--- src/rtl/sprite_pkg.sv ---
// Shared sprite types, palette and ROM image pattern for the Mario sprite pipeline.
// Latency: n/a (types and constants only).
// Backpressure: n/a.
package sprite_pkg;

    localparam int SPR_W_DEF      = 16;
    localparam int SPR_H_DEF      = 16;
    localparam int NUM_FRAMES_DEF = 4;

    // Fixed pipeline depth from DrawX/DrawY to the aligned outputs.
    localparam int LATENCY = 2;

    typedef logic [23:0] rgb_t;
    typedef logic [3:0]  pal_idx_t;

    // Palette index reserved for "no sprite pixel here".
    localparam pal_idx_t TRANSPARENT_IDX = 4'd0;

    // 16-entry palette, {R,G,B}. Entry 0 is never displayed.
    localparam rgb_t PALETTE [16] = '{
        24'h000000, 24'hF83800, 24'hFFA044, 24'hAC7C00,
        24'h0058F8, 24'hFCE0A8, 24'h503000, 24'hFFFFFF,
        24'h202020, 24'h881400, 24'hE45C10, 24'hF8B800,
        24'h3CBCFC, 24'h00A800, 24'hB8F818, 24'h7C7C7C
    };

    // Per-frame sprite state captured at frame_start.
    typedef struct packed {
        logic [9:0] pos_x;
        logic [9:0] pos_y;
        logic       flip;
        logic [1:0] frame;
        logic       visible;
    } mario_state_t;

    // Sprite image: a diagonal colour ramp that shifts by 4 palette
    // entries per animation frame. The anti-diagonal where the sum wraps
    // to 0 gives transparent pixels inside the sprite box.
    function automatic pal_idx_t sprite_pixel(input int frame, input int row, input int col);
        return pal_idx_t'(col + row + 4 * frame + 1);
    endfunction

endpackage

--- src/rtl/mario_sprite_rom.sv ---
// Synchronous single-port sprite ROM, NUM_FRAMES*SPR_W*SPR_H entries of 4-bit palette index.
// Latency: 1 cycle from addr_i to data_o.
// Backpressure: none; a new address is accepted every cycle.
module mario_sprite_rom
    import sprite_pkg::*;
#(
    parameter int SPR_W      = SPR_W_DEF,
    parameter int SPR_H      = SPR_H_DEF,
    parameter int NUM_FRAMES = NUM_FRAMES_DEF,
    localparam int XW = $clog2(SPR_W),
    localparam int YW = $clog2(SPR_H),
    localparam int FW = (NUM_FRAMES > 1) ? $clog2(NUM_FRAMES) : 1,
    localparam int AW = FW + YW + XW
) (
    input  logic          Clk,
    input  logic          Reset_n,
    input  logic [AW-1:0] addr_i,
    output pal_idx_t      data_o
);

    pal_idx_t data_q;
    pal_idx_t data_d;

    // Address is {frame, row, col}; the image content is a fixed pattern.
    always_comb begin
        data_d = sprite_pixel(int'(addr_i[AW-1:XW+YW]),
                              int'(addr_i[XW+YW-1:XW]),
                              int'(addr_i[XW-1:0]));
    end

    // Registered read port.
    always_ff @(posedge Clk or negedge Reset_n) begin
        if (!Reset_n) begin
            data_q <= TRANSPARENT_IDX;
        end else begin
            data_q <= data_d;
        end
    end

    assign data_o = data_q;

endmodule

--- src/rtl/mario_sprite_fetch.sv ---
// Per-pixel Mario sprite hit test and colour fetch, upstream of color_mapper.
// Latency: LATENCY (2) cycles from DrawX/DrawY to mario/mario_pic_out/DrawX_o/DrawY_o.
// Backpressure: none; one pixel per cycle, never stalls.
module mario_sprite_fetch
    import sprite_pkg::*;
#(
    parameter int SPR_W      = SPR_W_DEF,
    parameter int SPR_H      = SPR_H_DEF,
    parameter int NUM_FRAMES = NUM_FRAMES_DEF
) (
    input  logic        Clk,
    input  logic        Reset_n,
    input  logic        frame_start,
    input  logic [9:0]  DrawX,
    input  logic [9:0]  DrawY,
    input  logic [9:0]  mario_x,
    input  logic [9:0]  mario_y,
    input  logic        mario_flip,
    input  logic [1:0]  mario_frame,
    input  logic        mario_visible,
    output logic        mario,
    output logic [23:0] mario_pic_out,
    output logic [9:0]  DrawX_o,
    output logic [9:0]  DrawY_o
);

    localparam int XW = $clog2(SPR_W);
    localparam int YW = $clog2(SPR_H);
    localparam int FW = (NUM_FRAMES > 1) ? $clog2(NUM_FRAMES) : 1;
    localparam int AW = FW + YW + XW;

    // ---------------- Frame latch ----------------
    mario_state_t state_q;
    mario_state_t state_d;

    // Game state is only sampled on frame_start so the sprite cannot tear mid-scan.
    always_comb begin
        state_d = state_q;
        if (frame_start) begin
            state_d.pos_x   = mario_x;
            state_d.pos_y   = mario_y;
            state_d.flip    = mario_flip;
            state_d.frame   = mario_frame;
            state_d.visible = mario_visible;
        end
    end

    // Shadow state register; reset leaves the sprite hidden until the next frame_start.
    always_ff @(posedge Clk or negedge Reset_n) begin
        if (!Reset_n) begin
            state_q <= '0;
        end else begin
            state_q <= state_d;
        end
    end

    // ---------------- Stage 0: hit test and address ----------------
    logic [10:0]   draw_x11, draw_y11;
    logic [10:0]   pos_x11, pos_y11;
    logic [10:0]   end_x11, end_y11;
    logic          hit_x, hit_y;
    logic          in_box_s0;
    logic [XW-1:0] dx_lo, col_s0;
    logic [YW-1:0] dy_lo;
    logic [FW-1:0] frame_eff;
    logic [AW-1:0] addr_s0;

    // Compares are done in 11 bits so a sprite hanging off the right or
    // bottom edge clips instead of wrapping to column/row 0. Only the low
    // bits of dx/dy are needed: inside the box they equal the full difference.
    always_comb begin
        draw_x11  = {1'b0, DrawX};
        draw_y11  = {1'b0, DrawY};
        pos_x11   = {1'b0, state_q.pos_x};
        pos_y11   = {1'b0, state_q.pos_y};
        end_x11   = pos_x11 + 11'(SPR_W);
        end_y11   = pos_y11 + 11'(SPR_H);
        hit_x     = (draw_x11 >= pos_x11) && (draw_x11 < end_x11);
        hit_y     = (draw_y11 >= pos_y11) && (draw_y11 < end_y11);
        in_box_s0 = hit_x && hit_y && state_q.visible;

        dx_lo     = DrawX[XW-1:0] - state_q.pos_x[XW-1:0];
        dy_lo     = DrawY[YW-1:0] - state_q.pos_y[YW-1:0];
        col_s0    = state_q.flip ? (XW'(SPR_W - 1) - dx_lo) : dx_lo;

        // An out-of-range animation frame falls back to frame 0.
        frame_eff = (32'(state_q.frame) < NUM_FRAMES) ? FW'(state_q.frame) : '0;
        addr_s0   = {frame_eff, dy_lo, col_s0};
    end

    // ---------------- Stage 1: ROM read ----------------
    pal_idx_t idx_s1;
    logic     in_box_s1_q;

    mario_sprite_rom #(
        .SPR_W      (SPR_W),
        .SPR_H      (SPR_H),
        .NUM_FRAMES (NUM_FRAMES)
    ) u_rom (
        .Clk     (Clk),
        .Reset_n (Reset_n),
        .addr_i  (addr_s0),
        .data_o  (idx_s1)
    );

    // Carry the in-box flag alongside the ROM read.
    always_ff @(posedge Clk or negedge Reset_n) begin
        if (!Reset_n) begin
            in_box_s1_q <= 1'b0;
        end else begin
            in_box_s1_q <= in_box_s0;
        end
    end

    // ---------------- Stage 2: palette lookup ----------------
    logic mario_d, mario_q;
    rgb_t pic_d, pic_q;

    // Transparent or out-of-box pixels produce no hit and black.
    always_comb begin
        mario_d = in_box_s1_q && (idx_s1 != TRANSPARENT_IDX);
        pic_d   = mario_d ? PALETTE[idx_s1] : '0;
    end

    // Registered colour outputs.
    always_ff @(posedge Clk or negedge Reset_n) begin
        if (!Reset_n) begin
            mario_q <= 1'b0;
            pic_q   <= '0;
        end else begin
            mario_q <= mario_d;
            pic_q   <= pic_d;
        end
    end

    // ---------------- Scan position delay line ----------------
    logic [LATENCY-1:0][19:0] pos_dly_q;

    // DrawY/DrawX shifted LATENCY stages to stay aligned with the colour.
    always_ff @(posedge Clk or negedge Reset_n) begin
        if (!Reset_n) begin
            pos_dly_q <= '0;
        end else begin
            for (int i = LATENCY - 1; i > 0; i--) begin
                pos_dly_q[i] <= pos_dly_q[i-1];
            end
            pos_dly_q[0] <= {DrawY, DrawX};
        end
    end

    assign mario         = mario_q;
    assign mario_pic_out = pic_q;
    assign DrawX_o       = pos_dly_q[LATENCY-1][9:0];
    assign DrawY_o       = pos_dly_q[LATENCY-1][19:10];

endmodule

--- config.mk ---
export PLATFORM = asap7
export DESIGN_NAME = mario_sprite_fetch
export DESIGN_NICKNAME = d
export VERILOG_FILES = /design/src/rtl/sprite_pkg.sv /design/src/rtl/mario_sprite_rom.sv /design/src/rtl/mario_sprite_fetch.sv
export SDC_FILE = /design/constraint.sdc
export NUM_CORES = 1
export LEC_CHECK = 0
export ABC_AREA = 1
export BUFFER_PORTS_ARGS = -buffer_cell BUFx4_ASAP7_75t_R
export CAP_MARGIN = 20
export CELL_PAD_IN_SITES_DETAIL_PLACEMENT = 1
export CELL_PAD_IN_SITES_GLOBAL_PLACEMENT = 2
export CORE_MARGIN = 1
export CORE_UTILIZATION = 25
export CORNER = WC
export CTS_BUF_LIST = BUFx16f_ASAP7_75t_R
export DETAILED_ROUTE_END_ITERATION = 10
export PLACE_DENSITY_LB_ADDON = 0.1
export SYNTH_ARGS = -nofsm -noshare
export SYNTH_HDL_FRONTEND = slang
export SYNTH_HIERARCHICAL = 1
export SYNTH_MINIMUM_KEEP_SIZE = 0
export SYNTH_SLANG_ARGS = --single-unit
export TNS_END_PERCENT = 100
--- constraint.sdc ---
# times in ps, capacitances in fF
create_clock -name Clk -period 600 [get_ports Clk]
set_input_delay 30 -clock Clk [delete_from_list [all_inputs] [get_ports Clk]]
set_output_delay 30 -clock Clk [all_outputs]
set_load 1 [all_outputs]
* Yosys cells after proc, flatten, opt, wreduce, memory -nomap -nowiden
Memory sizes are Yosys's and may differ from the RTL's.
Cells that the tools add are included.
W data, S select, Z words.
** Word-level totals
- Register bits after elaboration :: 94
- Latch bits :: 0
- Memory bits (writable) :: 0
- Memory bits (read-only) :: 384
- Output and inout bits :: 45
- Word-level logic and storage cells :: 36
- Memories :: 1
** Memory list
- (name not given) :: depth 16, width 24, read ports 1, clocked after memory_dff 0, write ports 0, line mario_sprite_fetch.sv:122 : pic_d = mario_d ? PALETTE[idx_s1] : '0;
** Cells by class
- $add $sub $neg :: 8
- Multiply operators :: 0
- Divide/modulo/power cells :: 0
- $lt $le $gt $ge :: 5
- Equality and inequality tests :: 0
- Shifts and indexed selects :: 0
- Muxes and demuxes :: 4
- Bitwise gates (word level) :: 1
- Reductions and logical operators :: 6
** Operators by type and width (count)
- $mux W24 :: 3
- $add A10 B5 Y11 const B :: 2
- $lt A10 B11 Y1 :: 2
- $ge A10 B10 Y1 :: 2
- $add A4 B4 Y4 :: 2
- $sub A4 B4 Y4 :: 2
- $ge A5 B5 Y1 const B :: 1
- $logic_and A1 B1 Y1 :: 5
- $not A4 Y5 :: 1
- $add A4 B2 Y4 const B :: 1
- $mux W4 :: 1
- $reduce_bool A4 Y1 :: 1
- $sub A4 B4 Y4 const A :: 1

* Logic depth before layout (Yosys ltp)
Gate-level depths: netlist (run 1).
- Depth after elaboration :: 6
- Depth in mapped cells :: 13

* Cells and area by module
The synthesis (run 1) kept the hierarchy.
** By module, submodules not included
- mario_sprite_fetch :: instances 1, cells each 461, area each 66.908 µm², seq. area each 32.601 µm²
- mario_sprite_rom :: instances 1, cells each 34, area each 4.505 µm², seq. area each 1.516 µm²

* Worst setup path after synthesis (run 1)
Ideal clock, no wire load.
- Kind :: register to register
- From :: reg state_q, in the netlist pos_x11[0]
- To :: reg u_rom.data_q[3], in the netlist u_rom/data_o[3]
- Data arrival time :: 610.9 ps
- Setup slack :: -46.3 ps
- Cell stages (with the launch flop) :: 13
- Clock period less this slack :: 646.3 ps
- Cell sequence :: DFFASRHQNx1 > OR2x2 > FAx1 > INVx1 > FAx1 > XOR2x2 > INVx1 > FAx1 > INVx2 > NOR2x2 > NOR2x1 > OAI21x1 > NAND2x2
** Between the ends
- Cells in the longest elaborated chain, start to end :: 6
** Ends and longest elaborated chain
- from (decl) :: line mario_sprite_fetch.sv:33 : mario_state_t state_q;
- from (signal assigned) :: line mario_sprite_fetch.sv:53 : state_q <= state_d;
- $sub A4 B4 Y4 * :: line mario_sprite_fetch.sv:82 : dx_lo = DrawX[XW-1:0] - state_q.pos_x[XW-1:0];
- $sub A4 B4 Y4 :: line mario_sprite_fetch.sv:84 : col_s0 = state_q.flip ? (XW'(SPR_W - 1) - dx_lo) : dx_lo;
- $mux W4 * :: line mario_sprite_fetch.sv:84
- via col_s0[2] :: line mario_sprite_fetch.sv:63 : logic [XW-1:0] dx_lo, col_s0;
- $add A4 B4 Y4 * (2 in series) :: line sprite_pkg.sv:40 : return pal_idx_t'(col + row + 4 * frame + 1);
- $add A4 B2 Y4 * :: line sprite_pkg.sv:40
- via u_rom.data_d[3] :: line mario_sprite_rom.sv:22 : pal_idx_t data_d;
- to (signal assigned) :: line mario_sprite_rom.sv:36 : data_q <= data_d;
- to (decl) :: line mario_sprite_rom.sv:21 : pal_idx_t data_q;
The timed path passes the listed nets; every way through them passes the cells marked *.
A chain may end at the register's enable or synchronous reset.

* Worst setup path in the final report (run 1)
Ends and elaborated chain as after synthesis.

==> results of run 1 <==
layer usage:
metal | share of wire (%) | GRT usage (%)
M4 | 6.0 | 1.80
M7 | 0 | 0
M2 | 38 | 9.70
M6 | 0 | 0
M3 | 52 | 10.2
M5 | 4.4 | 1.96
final cells by class:
cell class                 count  area, sq um  area share, %
sequential                    90         34.1           37.7
multi-input combinational    251         28.2           31.2
timing repair buffer         132         12.4           13.7
inverter                     104         4.80           5.30
tie                           90         3.94           4.35
tap                          124         3.62           3.99
clock buffer                   9         2.89           3.19
clock inverter                 7        0.569          0.628
repair_timing:
action / CTS / global route
endpoints found under the hold margin: 34 / 1
hold buffers: 24 / 1
setup buffers: 2 / 3
endpoints found under the setup margin: 1 / 2
pin swaps: 6 / 7
resized for setup: 2 / 1
power by group:
part	switching (W)	leakage [nW]	internal (W)	total, W
combinational	0.0000900	591	0.0000749	0.000165
clock	0.0000592	72.5	0.0000848	0.000144
sequential	0.00000855	207	0.000119	0.000127
kinds of logic after synthesis:
kind of cell / Yosys count / synth area share, %
xor gates and xnor gates: 26 / 5.88
and+or+nand+nor: 124 / 17.8
adders and majority gates: 10 / 2.45
other: 2 / 0.122
buffers and inverters: 152 / 12.6
AOI/OAI and AO/OA: 91 / 13.4
DFF: 90 / 47.8
stage by stage:
step	power, W	cells	area [sq um]	hold WS (ps)
2_1_floorplan	0.000267	583	75.3	1.75
4_1_cts	0.000440	803	90.2	0.385
6_report	0.000437	807	90.5	3.50
3_5_place_dp	0.000291	761	84.8	50.4
3_3_place_gp	0.000290	761	84.8	50.3
5_1_grt	0.000457	807	90.5	0.648
state kept, by name, summed over array words and instances (netlist names):
name and cells:
pos_dly_q 20, mario_pic_out 20, DrawX_o 10, DrawY_o 10
mario 1, in_box_s1_q 1, u_rom/data_o 4, state_q 2
pos_x11 10, pos_y11 10, frame_eff 2
worst register-to-register path: cells and delay by family (launching register included):
kind / cells / stage delay [ps]
xor+xnor: 1 / 62
simple gates: 4 / 112
fa+ha+maj: 3 / 188
compound gates: 1 / 23
flops: 1 / 91
buf+inv: 4 / 98
path summary, 6_finish.rpt:
| path | end | depth (start not counted) | slack (ps) | from |
|---|---|---|---|---|
| worst max-delay path | u_rom/data_o[3] | 13 | -6 | pos_x11[0] |
| worst min-delay path | pos_y11[9] | 2 | 4 | mario_y[9] |
| worst max register to register | u_rom/data_o[3] | 13 | -6 | pos_x11[0] |
| worst min register to register | DrawY_o[5] | 1 | 64 | pos_dly_q[15] |
| max in group asynchronous | pos_x11[7] | 3 | 443 | Reset_n |
| min in group asynchronous | DrawY_o[2] | 2 | 16 | Reset_n |
cells in the mapped netlist, types with 7 or more instances:
| cell type | n |
|---|---|
| AND2x2 | 9 |
| XOR2x2 | 17 |
| NAND2x1 | 22 |
| NOR3x1 | 9 |
| NOR2x1 | 53 |
| XNOR2x2 | 7 |
| AO21x1 | 41 |
| AOI21x1 | 13 |
| NAND3x1 | 8 |
| BUFx2 | 36 |
| DFFASRHQNx1 | 90 |
| OAI21x1 | 17 |
| INVx1 | 99 |
| OA21x2 | 8 |
layout by cell type, fill, tap and decap left out, types with 3 or more instances in the layout:
master / Yosys / routed
NOR3x1: 9 / 9
NAND3x1: 8 / 8
TIEHIx1: 2 / 90
OR2x2: 6 / 6
MAJx2: 4 / 4
INVx1: 99 / 100
INVx4: 2 / 3
BUFx16f: 0 / 9
NOR2x1: 53 / 53
AO21x1: 41 / 41
NAND2x1: 22 / 22
OAI21x1: 17 / 17
FAx1: 6 / 6
NOR2x2: 5 / 5
BUFx4: 0 / 91
OR3x1: 5 / 5
OA21x2: 8 / 8
XNOR2x2: 7 / 7
DFFASRHQNx1: 90 / 90
AOI21x1: 13 / 13
AOI22x1: 4 / 4
BUFx2: 36 / 38
AND3x1: 3 / 3
AND2x2: 9 / 9
XOR2x2: 17 / 17
==> out/results.tsv, run 1 <==
metric	value	unit
status	finished, violations left	
violations	setup timing	
worst_pin_slew	178	ps
wl_m2	500	um
yosysUniqueCellTypes	38	
arrival	640	ps
detail-route-antenna-nets	0	
syn_area	71.4	sq um
gp_congestion	0.503	
grt_pass1_wl	2210	um
skew	5.60	ps
final.fill_count	1563	
hold_viol	0	
netlist_instances	495	
core_area	282	sq um
grt_max_degree	49	
synth_top_area_share	47.8	%
critPathMaxStageDelay	91	ps
vias	4324	
numCtsBuffers	9	
wl_m4	80	um
drive_gt1_share	31.2	%
cts_sinks	90	
timing.final.ws_setup	-6.28	ps
area_growth_syn_to_layout	26.8	%
htreeDepth	3	
grt_remaining_overflow	0	
yosysSeqAreaShare	47.8	%
cts.path.max_buffers	2	
hpwl	1030	um
rsz0062_at_grt	yes	
fp.dieH	18.9	um
drc_errors	0	
viasPerCell	5.36	
synth_async_sr_flop_share	100	%
cts_tree	built	
cpMaxStageDelayCell	DFFASRHQNx1	
maxSlewViolCount	0	
ys.flop_type	DFFASRHQNx1	
cpLargestDelayFamily	adder cells	
antennaDiodeCount	0	
crit_buf_inv	4	
period_needed	606	ps
max-cap-violations	0	
peakVddDrop	1.68	mV
cp_max_fo	3	
grt_pass1_vias	4528	
setup_viol	2	
yosys-top-cells-area	DFFASRHQNx1, NOR2x1, INVx1	
required	634	ps
cts.clk_slew.worst_paths	18	ps
grtUsageTotal	4.86	%
final_nets	731	
leakage	870	nW
powerDensity	4820	nW/um^2
hold_path_class	input port to flop	
start_util	25.3	%
route.m3.wl	687	um
first_pass_iters	3	
min_period_over_period	101	%
crit_top_cell	FAx1	
clk_latency	68	ps
wl_per_cell	1.64	um
tns	-7.39	ps
wl	1330	um
synthesis.area_per_instance	0.144	sq um
fmax	1.65	GHz
clock-root-buffer	BUFx16f	
synth-seq-cells	90	
row_count	62	
yosysTopAreaCell	DFFASRHQNx1	
worstSetupPathType	flop to flop	
port_buffers	91	
io_pins	92	
startpoint_type	flop	
path_cells	OR2x2 > FAx1 > INVx1 > FAx1 > XOR2x2 > INVx2 > FAx1 > BUFx3 > INVx3 > NOR2x2 > NOR2x1 > OAI21x1 > NAND2x2	
critPathCaptureType	flop	
relSlewSlack	44.3	%
fp.dieArea	357	sq um
fp.dieW	18.9	um
ys_warn_count	33	
drt-initial-drc-count	68	
dp_slack	-28.4	ps
final_util	32.1	%
No activity file was read; power rests on OpenSTA's default activity.
==> run 2, diff against run 1 <==
--- a/config.mk
+++ b/config.mk
@@ -11,7 +11,7 @@
 export CELL_PAD_IN_SITES_DETAIL_PLACEMENT = 1
 export CELL_PAD_IN_SITES_GLOBAL_PLACEMENT = 2
 export CORE_MARGIN = 1
-export CORE_UTILIZATION = 25
+export CORE_UTILIZATION = 35
 export CORNER = WC
 export CTS_BUF_LIST = BUFx16f_ASAP7_75t_R
 export DETAILED_ROUTE_END_ITERATION = 10
==> run 2 against run 1 <==
Net effect: the run still ends with setup timing unresolved; global-route usage increased by 1.0 points; non-clock buffer count decreased by 10; routed wire length decreased by 7.5%; flip-flop and latch count unchanged; cell area decreased by 1.5%; core utilization increased by 12 points; largest cell class unchanged.
==> out/results.tsv, run 2 (same netlist as run 1, synthesis figures left out) <==
metric	value	unit	change
numCtsBuffers	9		unchanged
grt_pass1_wl	2010	um	was 2210 um
viasPerCell	5.44		was 5.36
min_from	DrawY[9]		was mario_y[9]
rsz0062_at_grt	yes		unchanged
final_cells	777		was 807
hold_viol	0		unchanged
leakage	859	nW	was 870 nW
status	finished, violations left		unchanged
drc_errors	0		unchanged
hold_path_depth	2		unchanged
drt-initial-drc-count	80		was 68
r2r_start	pos_x11[0]		unchanged
min_period_over_period	103	%	was 101%
hold_path_class	input port to flop		unchanged
critPathCaptureType	flop		unchanged
skew	5.41	ps	was 5.60 ps
multi_input_area	28.2	sq um	unchanged
setup_viol	1		was 2
crit_buf_inv	4		unchanged
arrival	649	ps	was 640 ps
worst_pin_slew	232	ps	was 178 ps
worstSetupPathType	flop to flop		unchanged
fp.dieH	16.3	um	was 18.9 um
final_cell_mix	INVx1, BUFx4, DFFASRHQNx1, TIEHIx1, NOR2x1		unchanged
final.fill_count	1266		was 1563
start_util	35.7	%	was 25.3%
tns	-16.9	ps	was -7.39 ps
maxSlewViolCount	0		unchanged
route.m3.wl	634	um	was 687 um
max-cap-violations	0		unchanged
clk_latency	67	ps	was 68 ps
wl_per_cell	1.58	um	was 1.64 um
first_pass_iters	3		unchanged
grtUsageTotal	5.90	%	was 4.86%
powerDensity	4830	nW/um^2	was 4820 nW/um^2
row_count	52		was 62
grt_remaining_overflow	0		unchanged
reg2reg_to	u_rom/data_o[3]		unchanged
timing.final.ws_setup	-16.9	ps	was -6.28 ps
final_common_cell	INVx1		unchanged
relSlewSlack	27.5	%	was 44.3%
critPathMaxStageDelay	90	ps	was 91 ps
final_nets	721		was 731
antennaDiodeCount	0		unchanged
cp_max_fo	3		unchanged
path_cells	OR2x2 > FAx1 > INVx1 > FAx1 > XOR2x2 > INVx2 > FAx1 > INVx2 > NOR2x2 > INVx2 > NAND2x1 > NAND3x1 > NAND2x2		was OR2x2 > FAx1 > INVx1 > FAx1 > XOR2x2 > INVx2 > FAx1 > BUFx3 > INVx3 > NOR2x2 > NOR2x1 > OAI21x1 > NAND2x2
drive_gt1_share	30.5	%	was 31.2%
dpl.cell_count	738		was 761
gp_congestion	0.531		was 0.503
vias	4226		was 4324
power	0.000430	W	was 0.000437 W
r2r_cells	13		unchanged
wl	1230	um	was 1330 um
cts.clk_slew.worst_paths	18	ps	about the same
grt_max_degree	65		was 49
hpwl	966	um	was 1030 um
port_buffers	91		unchanged
required	633	ps	was 634 ps
io_pins	92		unchanged
cpMaxStageDelayCell	DFFASRHQNx1		unchanged
fp.dieArea	265	sq um	was 357 sq um
peakVddDrop	1.48	mV	was 1.68 mV
cts_sinks	90		unchanged
htreeDepth	3		unchanged
startpoint_type	flop		unchanged
clock-root-buffer	BUFx16f		unchanged
wl_m4	81	um	was 80 um
fmax	1.62	GHz	was 1.65 GHz
cts.path.max_buffers	2		unchanged
grt_pass1_vias	4338		was 4528
hold_end	pos_dly_q[19]		was pos_y11[9]
seq_area	34.1	sq um	unchanged
core_area	200	sq um	was 282 sq um
wl_m2	453	um	was 500 um
cpLargestDelayFamily	adder cells		unchanged
violations	setup timing		unchanged
detail-route-antenna-nets	0		unchanged
cts_tree	built		unchanged
period_needed	617	ps	was 606 ps
r2r_slack	-17	ps	was -6 ps
area_growth_syn_to_layout	24.8	%	was 26.8%
fp.dieW	16.3	um	was 18.9 um
run 2: cell count changes in the layout (fill, tap and decap cells not counted):
cell	previous run	this run
BUFx2	38	30
BUFx3	2	0
BUFx5	0	1
BUFx6f	1	0
INVx1	100	98
INVx2	2	6
INVx3	2	1
INVx4	3	2
run 2: layout make-up:
cell class | instances | area share, %
clock buffer | 9 | 3.24
clock inverter | 7 | 0.638
inverter | 104 | 5.36
multi-input combinational | 251 | 31.7
sequential | 90 | 38.3
tap | 104 | 3.40
tie | 90 | 4.42
timing repair buffer | 122 | 13.0
run 2: per-layer routing:
metal	GRT usage [%]	vias up	part of all wire (%)
M5	2.29	0	4.6
M2	11.4	2324	37
M7	0	-	0
M1	-	1713	-
M4	2.37	56	6.6
M3	12.7	133	52
M6	0	0	0
run 2: power breakdown:
group          switching (W)  total [W]  internal, W
Combinational      0.0000887   0.000161    0.0000717
Clock              0.0000573   0.000142    0.0000846
Sequential        0.00000854   0.000127     0.000119
run 2: worst max-delay path by stage:
stage	start	end	slack, ps	depth (start not counted)
final	pos_x11[0]	u_rom/data_o[3]	-17	13
after global routing	pos_x11[0]	u_rom/data_o[3]	-44	13
after CTS	pos_x11[0]	u_rom/data_o[3]	-26	13
after detailed placement	pos_x11[0]	u_rom/data_o[3]	-40	13
after global placement	pos_x11[0]	u_rom/data_o[3]	-13	13
after floorplan	pos_x11[0]	u_rom/data_o[3]	-43	12
run 2: what timing repair did:
item	in CTS	in global routing
endpoints found under the hold margin	20	0
hold buffers	20	0
resized for setup	1	0
pin swaps	5	2
endpoints found under the setup margin	2	2
setup buffers	2	3
run 2: stage by stage:
step | hold slack [ps] | worst slack, ps | util (%) | instance area [sq um]
final | 4.52 | -16.9 | 44.5 | 89.2
after global routing | 1.62 | -44.0 | 44.5 | 89.2
after CTS | 1.50 | -26.4 | 44.5 | 89.0
after detailed placement | 50.2 | -39.7 | 42.0 | 84.0
after global placement | 50.2 | -12.7 | 42.0 | 84.0
after floorplan | 1.75 | -42.9 | - | 75.3
==> run 3, diff against run 2 <==
==> constraint.sdc (replaced) <==
# times in ps, capacitances in fF
create_clock -name Clk -period 509 [get_ports Clk]
set_input_delay 25.45 -clock Clk [delete_from_list [all_inputs] [get_ports Clk]]
set_output_delay 25.45 -clock Clk [all_outputs]
set_load 1 [all_outputs]
==> run 3 against run 2 <==
Net effect: the run still ends with setup timing unresolved; cell area rose by 2.7%; via count rose by 2.3%; maximum frequency rose by 1.6%; power rose by 19%; register-to-register slack got worse by 81 ps; sequential power rose by 17%; critical path depth did not move; core utilization rose by 1.2 points; first-iteration DRC count fell by 8.8%; sequential share of layout area fell by 1.0 points; routed wire length fell by 3.5%; non-clock buffer count rose by 33; highest routed layer unchanged.
==> out/results.tsv, run 3 (same netlist as run 1, synthesis figures left out) <==
metric	value	unit	change
peakVddDrop	1.74	mV	was 1.48 mV
final.fill_count	1307		was 1266
arrival	640	ps	was 649 ps
route.m3.wl	605	um	was 634 um
worstSetupPathType	flop to flop		unchanged
fp.dieArea	265	sq um	unchanged
cp_max_fo	3		unchanged
hold_viol	0		unchanged
wl	1180	um	was 1230 um
timing.final.ws_setup	-98.1	ps	was -16.9 ps
first_pass_iters	4		was 3
final_cell_mix	INVx1, BUFx4, DFFASRHQNx1, TIEHIx1, BUFx2		was INVx1, BUFx4, DFFASRHQNx1, TIEHIx1, NOR2x1
rsz0062_at_grt	yes		unchanged
grt_remaining_overflow	0		unchanged
tns	-157	ps	was -16.9 ps
viasPerCell	5.34		was 5.44
min_period_over_period	119	%	was 103%
port_buffers	91		unchanged
gp_congestion	0.529		was 0.531
cts_sinks	90		unchanged
cts_tree	built		unchanged
wl_per_cell	1.46	um	was 1.58 um
final_common_cell	INVx1		unchanged
drive_gt1_share	33.6	%	was 30.5%
area_growth_syn_to_layout	28.2	%	was 24.8%
status	finished, violations left		unchanged
hpwl	944	um	was 966 um
grt_pass1_vias	4506		was 4338
drt-initial-drc-count	73		was 80
antennaDiodeCount	0		unchanged
row_count	52		unchanged
relSlewSlack	31.9	%	was 27.5%
setup_viol	2		was 1
wl_m2	453	um	unchanged
worst_pin_slew	218	ps	was 232 ps
wl_m4	69	um	was 81 um
violations	setup timing		unchanged
grt_max_degree	60		was 65
skew	5.27	ps	was 5.41 ps
fmax	1.65	GHz	was 1.62 GHz
grt_pass1_wl	2030	um	was 2010 um
grtUsageTotal	5.88	%	was 5.90%
required	542	ps	was 633 ps
startpoint_type	flop		unchanged
cts.clk_slew.worst_paths	18	ps	about the same
maxSlewViolCount	0		unchanged
final_nets	754		was 721
critPathCaptureType	flop		unchanged
period_needed	607	ps	was 617 ps
dpl_cell_area	84.9	sq um	was 84.0 sq um
r2r_cells	13		unchanged
finalInstanceArea	91.5	sq um	was 89.2 sq um
powerDensity	5590	nW/um^2	was 4830 nW/um^2
numCtsBuffers	9		unchanged
cts.path.max_buffers	2		unchanged
start_util	35.7	%	unchanged
vias	4323		was 4226
fp.dieW	16.3	um	unchanged
clk_latency	67	ps	about the same
detail-route-antenna-nets	0		unchanged
max-cap-violations	0		unchanged
holdWs	1.37	ps	was 4.52 ps
core_area	200	sq um	unchanged
htreeDepth	3		unchanged
io_pins	92		unchanged
hold_path_class	input port to async pin		was input port to flop
leakage	890	nW	was 859 nW
ctsResizeCount	0		was 1
drc_errors	0		unchanged
clock-root-buffer	BUFx16f		unchanged
fp.dieH	16.3	um	unchanged
run 3: cell types whose count changed in the layout (fill, tap and decap cells not counted):
| cell | change |
|---|---|
| BUFx2 | +33 |
| BUFx5 | -1 |
| INVx3 | +1 |
| INVx2 | -2 |
| BUFx6f | +1 |
run 3: worst max-delay path, stage by stage (launching register included):
cell and delay [ps]:
DFFASRHQNx1 90, OR2x2 45, FAx1 30, INVx1 32, FAx1 81, XOR2x2 61, INVx2 12, FAx1 82
INVx2 29, NOR2x2 27, INVx2 21, NAND2x1 22, NAND3x1 24, NAND2x2 17
run 3: repair_timing:
| item | in CTS | in global routing |
|---|---|---|
| setup endpoints to repair | 2 | 2 |
| pin swaps | 5 | 2 |
| setup buffers | 2 | 2 |
| hold buffers | 40 | 2 |
| endpoints found under the hold margin | 37 | 2 |
run 3: through the flow:
step | instances | total power (W) | setup WS [ps] | util (%)
4_1_cts | 806 | 0.000517 | -107 | 45.6
3_5_place_dp | 750 | 0.000344 | -104 | 42.4
3_3_place_gp | 750 | 0.000342 | -89.7 | 42.4
2_1_floorplan | 583 | 0.000315 | -129 | -
5_1_grt | 809 | 0.000534 | -132 | 45.7
6_report | 809 | 0.000511 | -98.1 | 45.7
run 3: layout make-up:
class	instances	area (sq um)	area share (%)
clock buffer	9	2.89	3.15
clock inverter	6	0.525	0.573
inverter	104	4.78	5.22
multi-input combinational	251	28.2	30.8
sequential	90	34.1	37.3
tap	104	3.03	3.31
tie	90	3.94	4.30
timing repair buffer	155	14.0	15.3
run 3: final timing paths:
path                               start              end  slack, ps
setup / recovery              pos_x11[0]  u_rom/data_o[3]        -98
hold / removal                   Reset_n     pos_dly_q[7]          1
setup reg to reg              pos_x11[0]  u_rom/data_o[3]        -98
hold reg to reg            pos_dly_q[12]       DrawY_o[2]         65
max in group asynchronous        Reset_n  u_rom/data_o[1]        346
min in group Clk              mario_x[0]       pos_x11[0]          3
run 3: power by group:
part | total, W | switching (W) | leakage [nW] | internal (W)
logic | 0.000195 | 0.000105 | 611 | 0.0000890
registers | 0.000149 | 0.00000942 | 207 | 0.000140
clock network | 0.000167 | 0.0000674 | 72.1 | 0.0000996
total | 0.000511 | 0.000182 | 890 | 0.000328
run 3: routing by layer:
| layer | GRT usage [%] | part of all wire (%) | vias to the layer above |
|---|---|---|---|
| M1 | - | - | 1778 |
| M2 | 12.0 | 38 | 2357 |
| M3 | 12.3 | 51 | 135 |
| M4 | 1.96 | 5.8 | 53 |
| M5 | 2.43 | 4.6 | 0 |
| M6 | 0 | 0 | 0 |
| M7 | 0 | 0 | - |
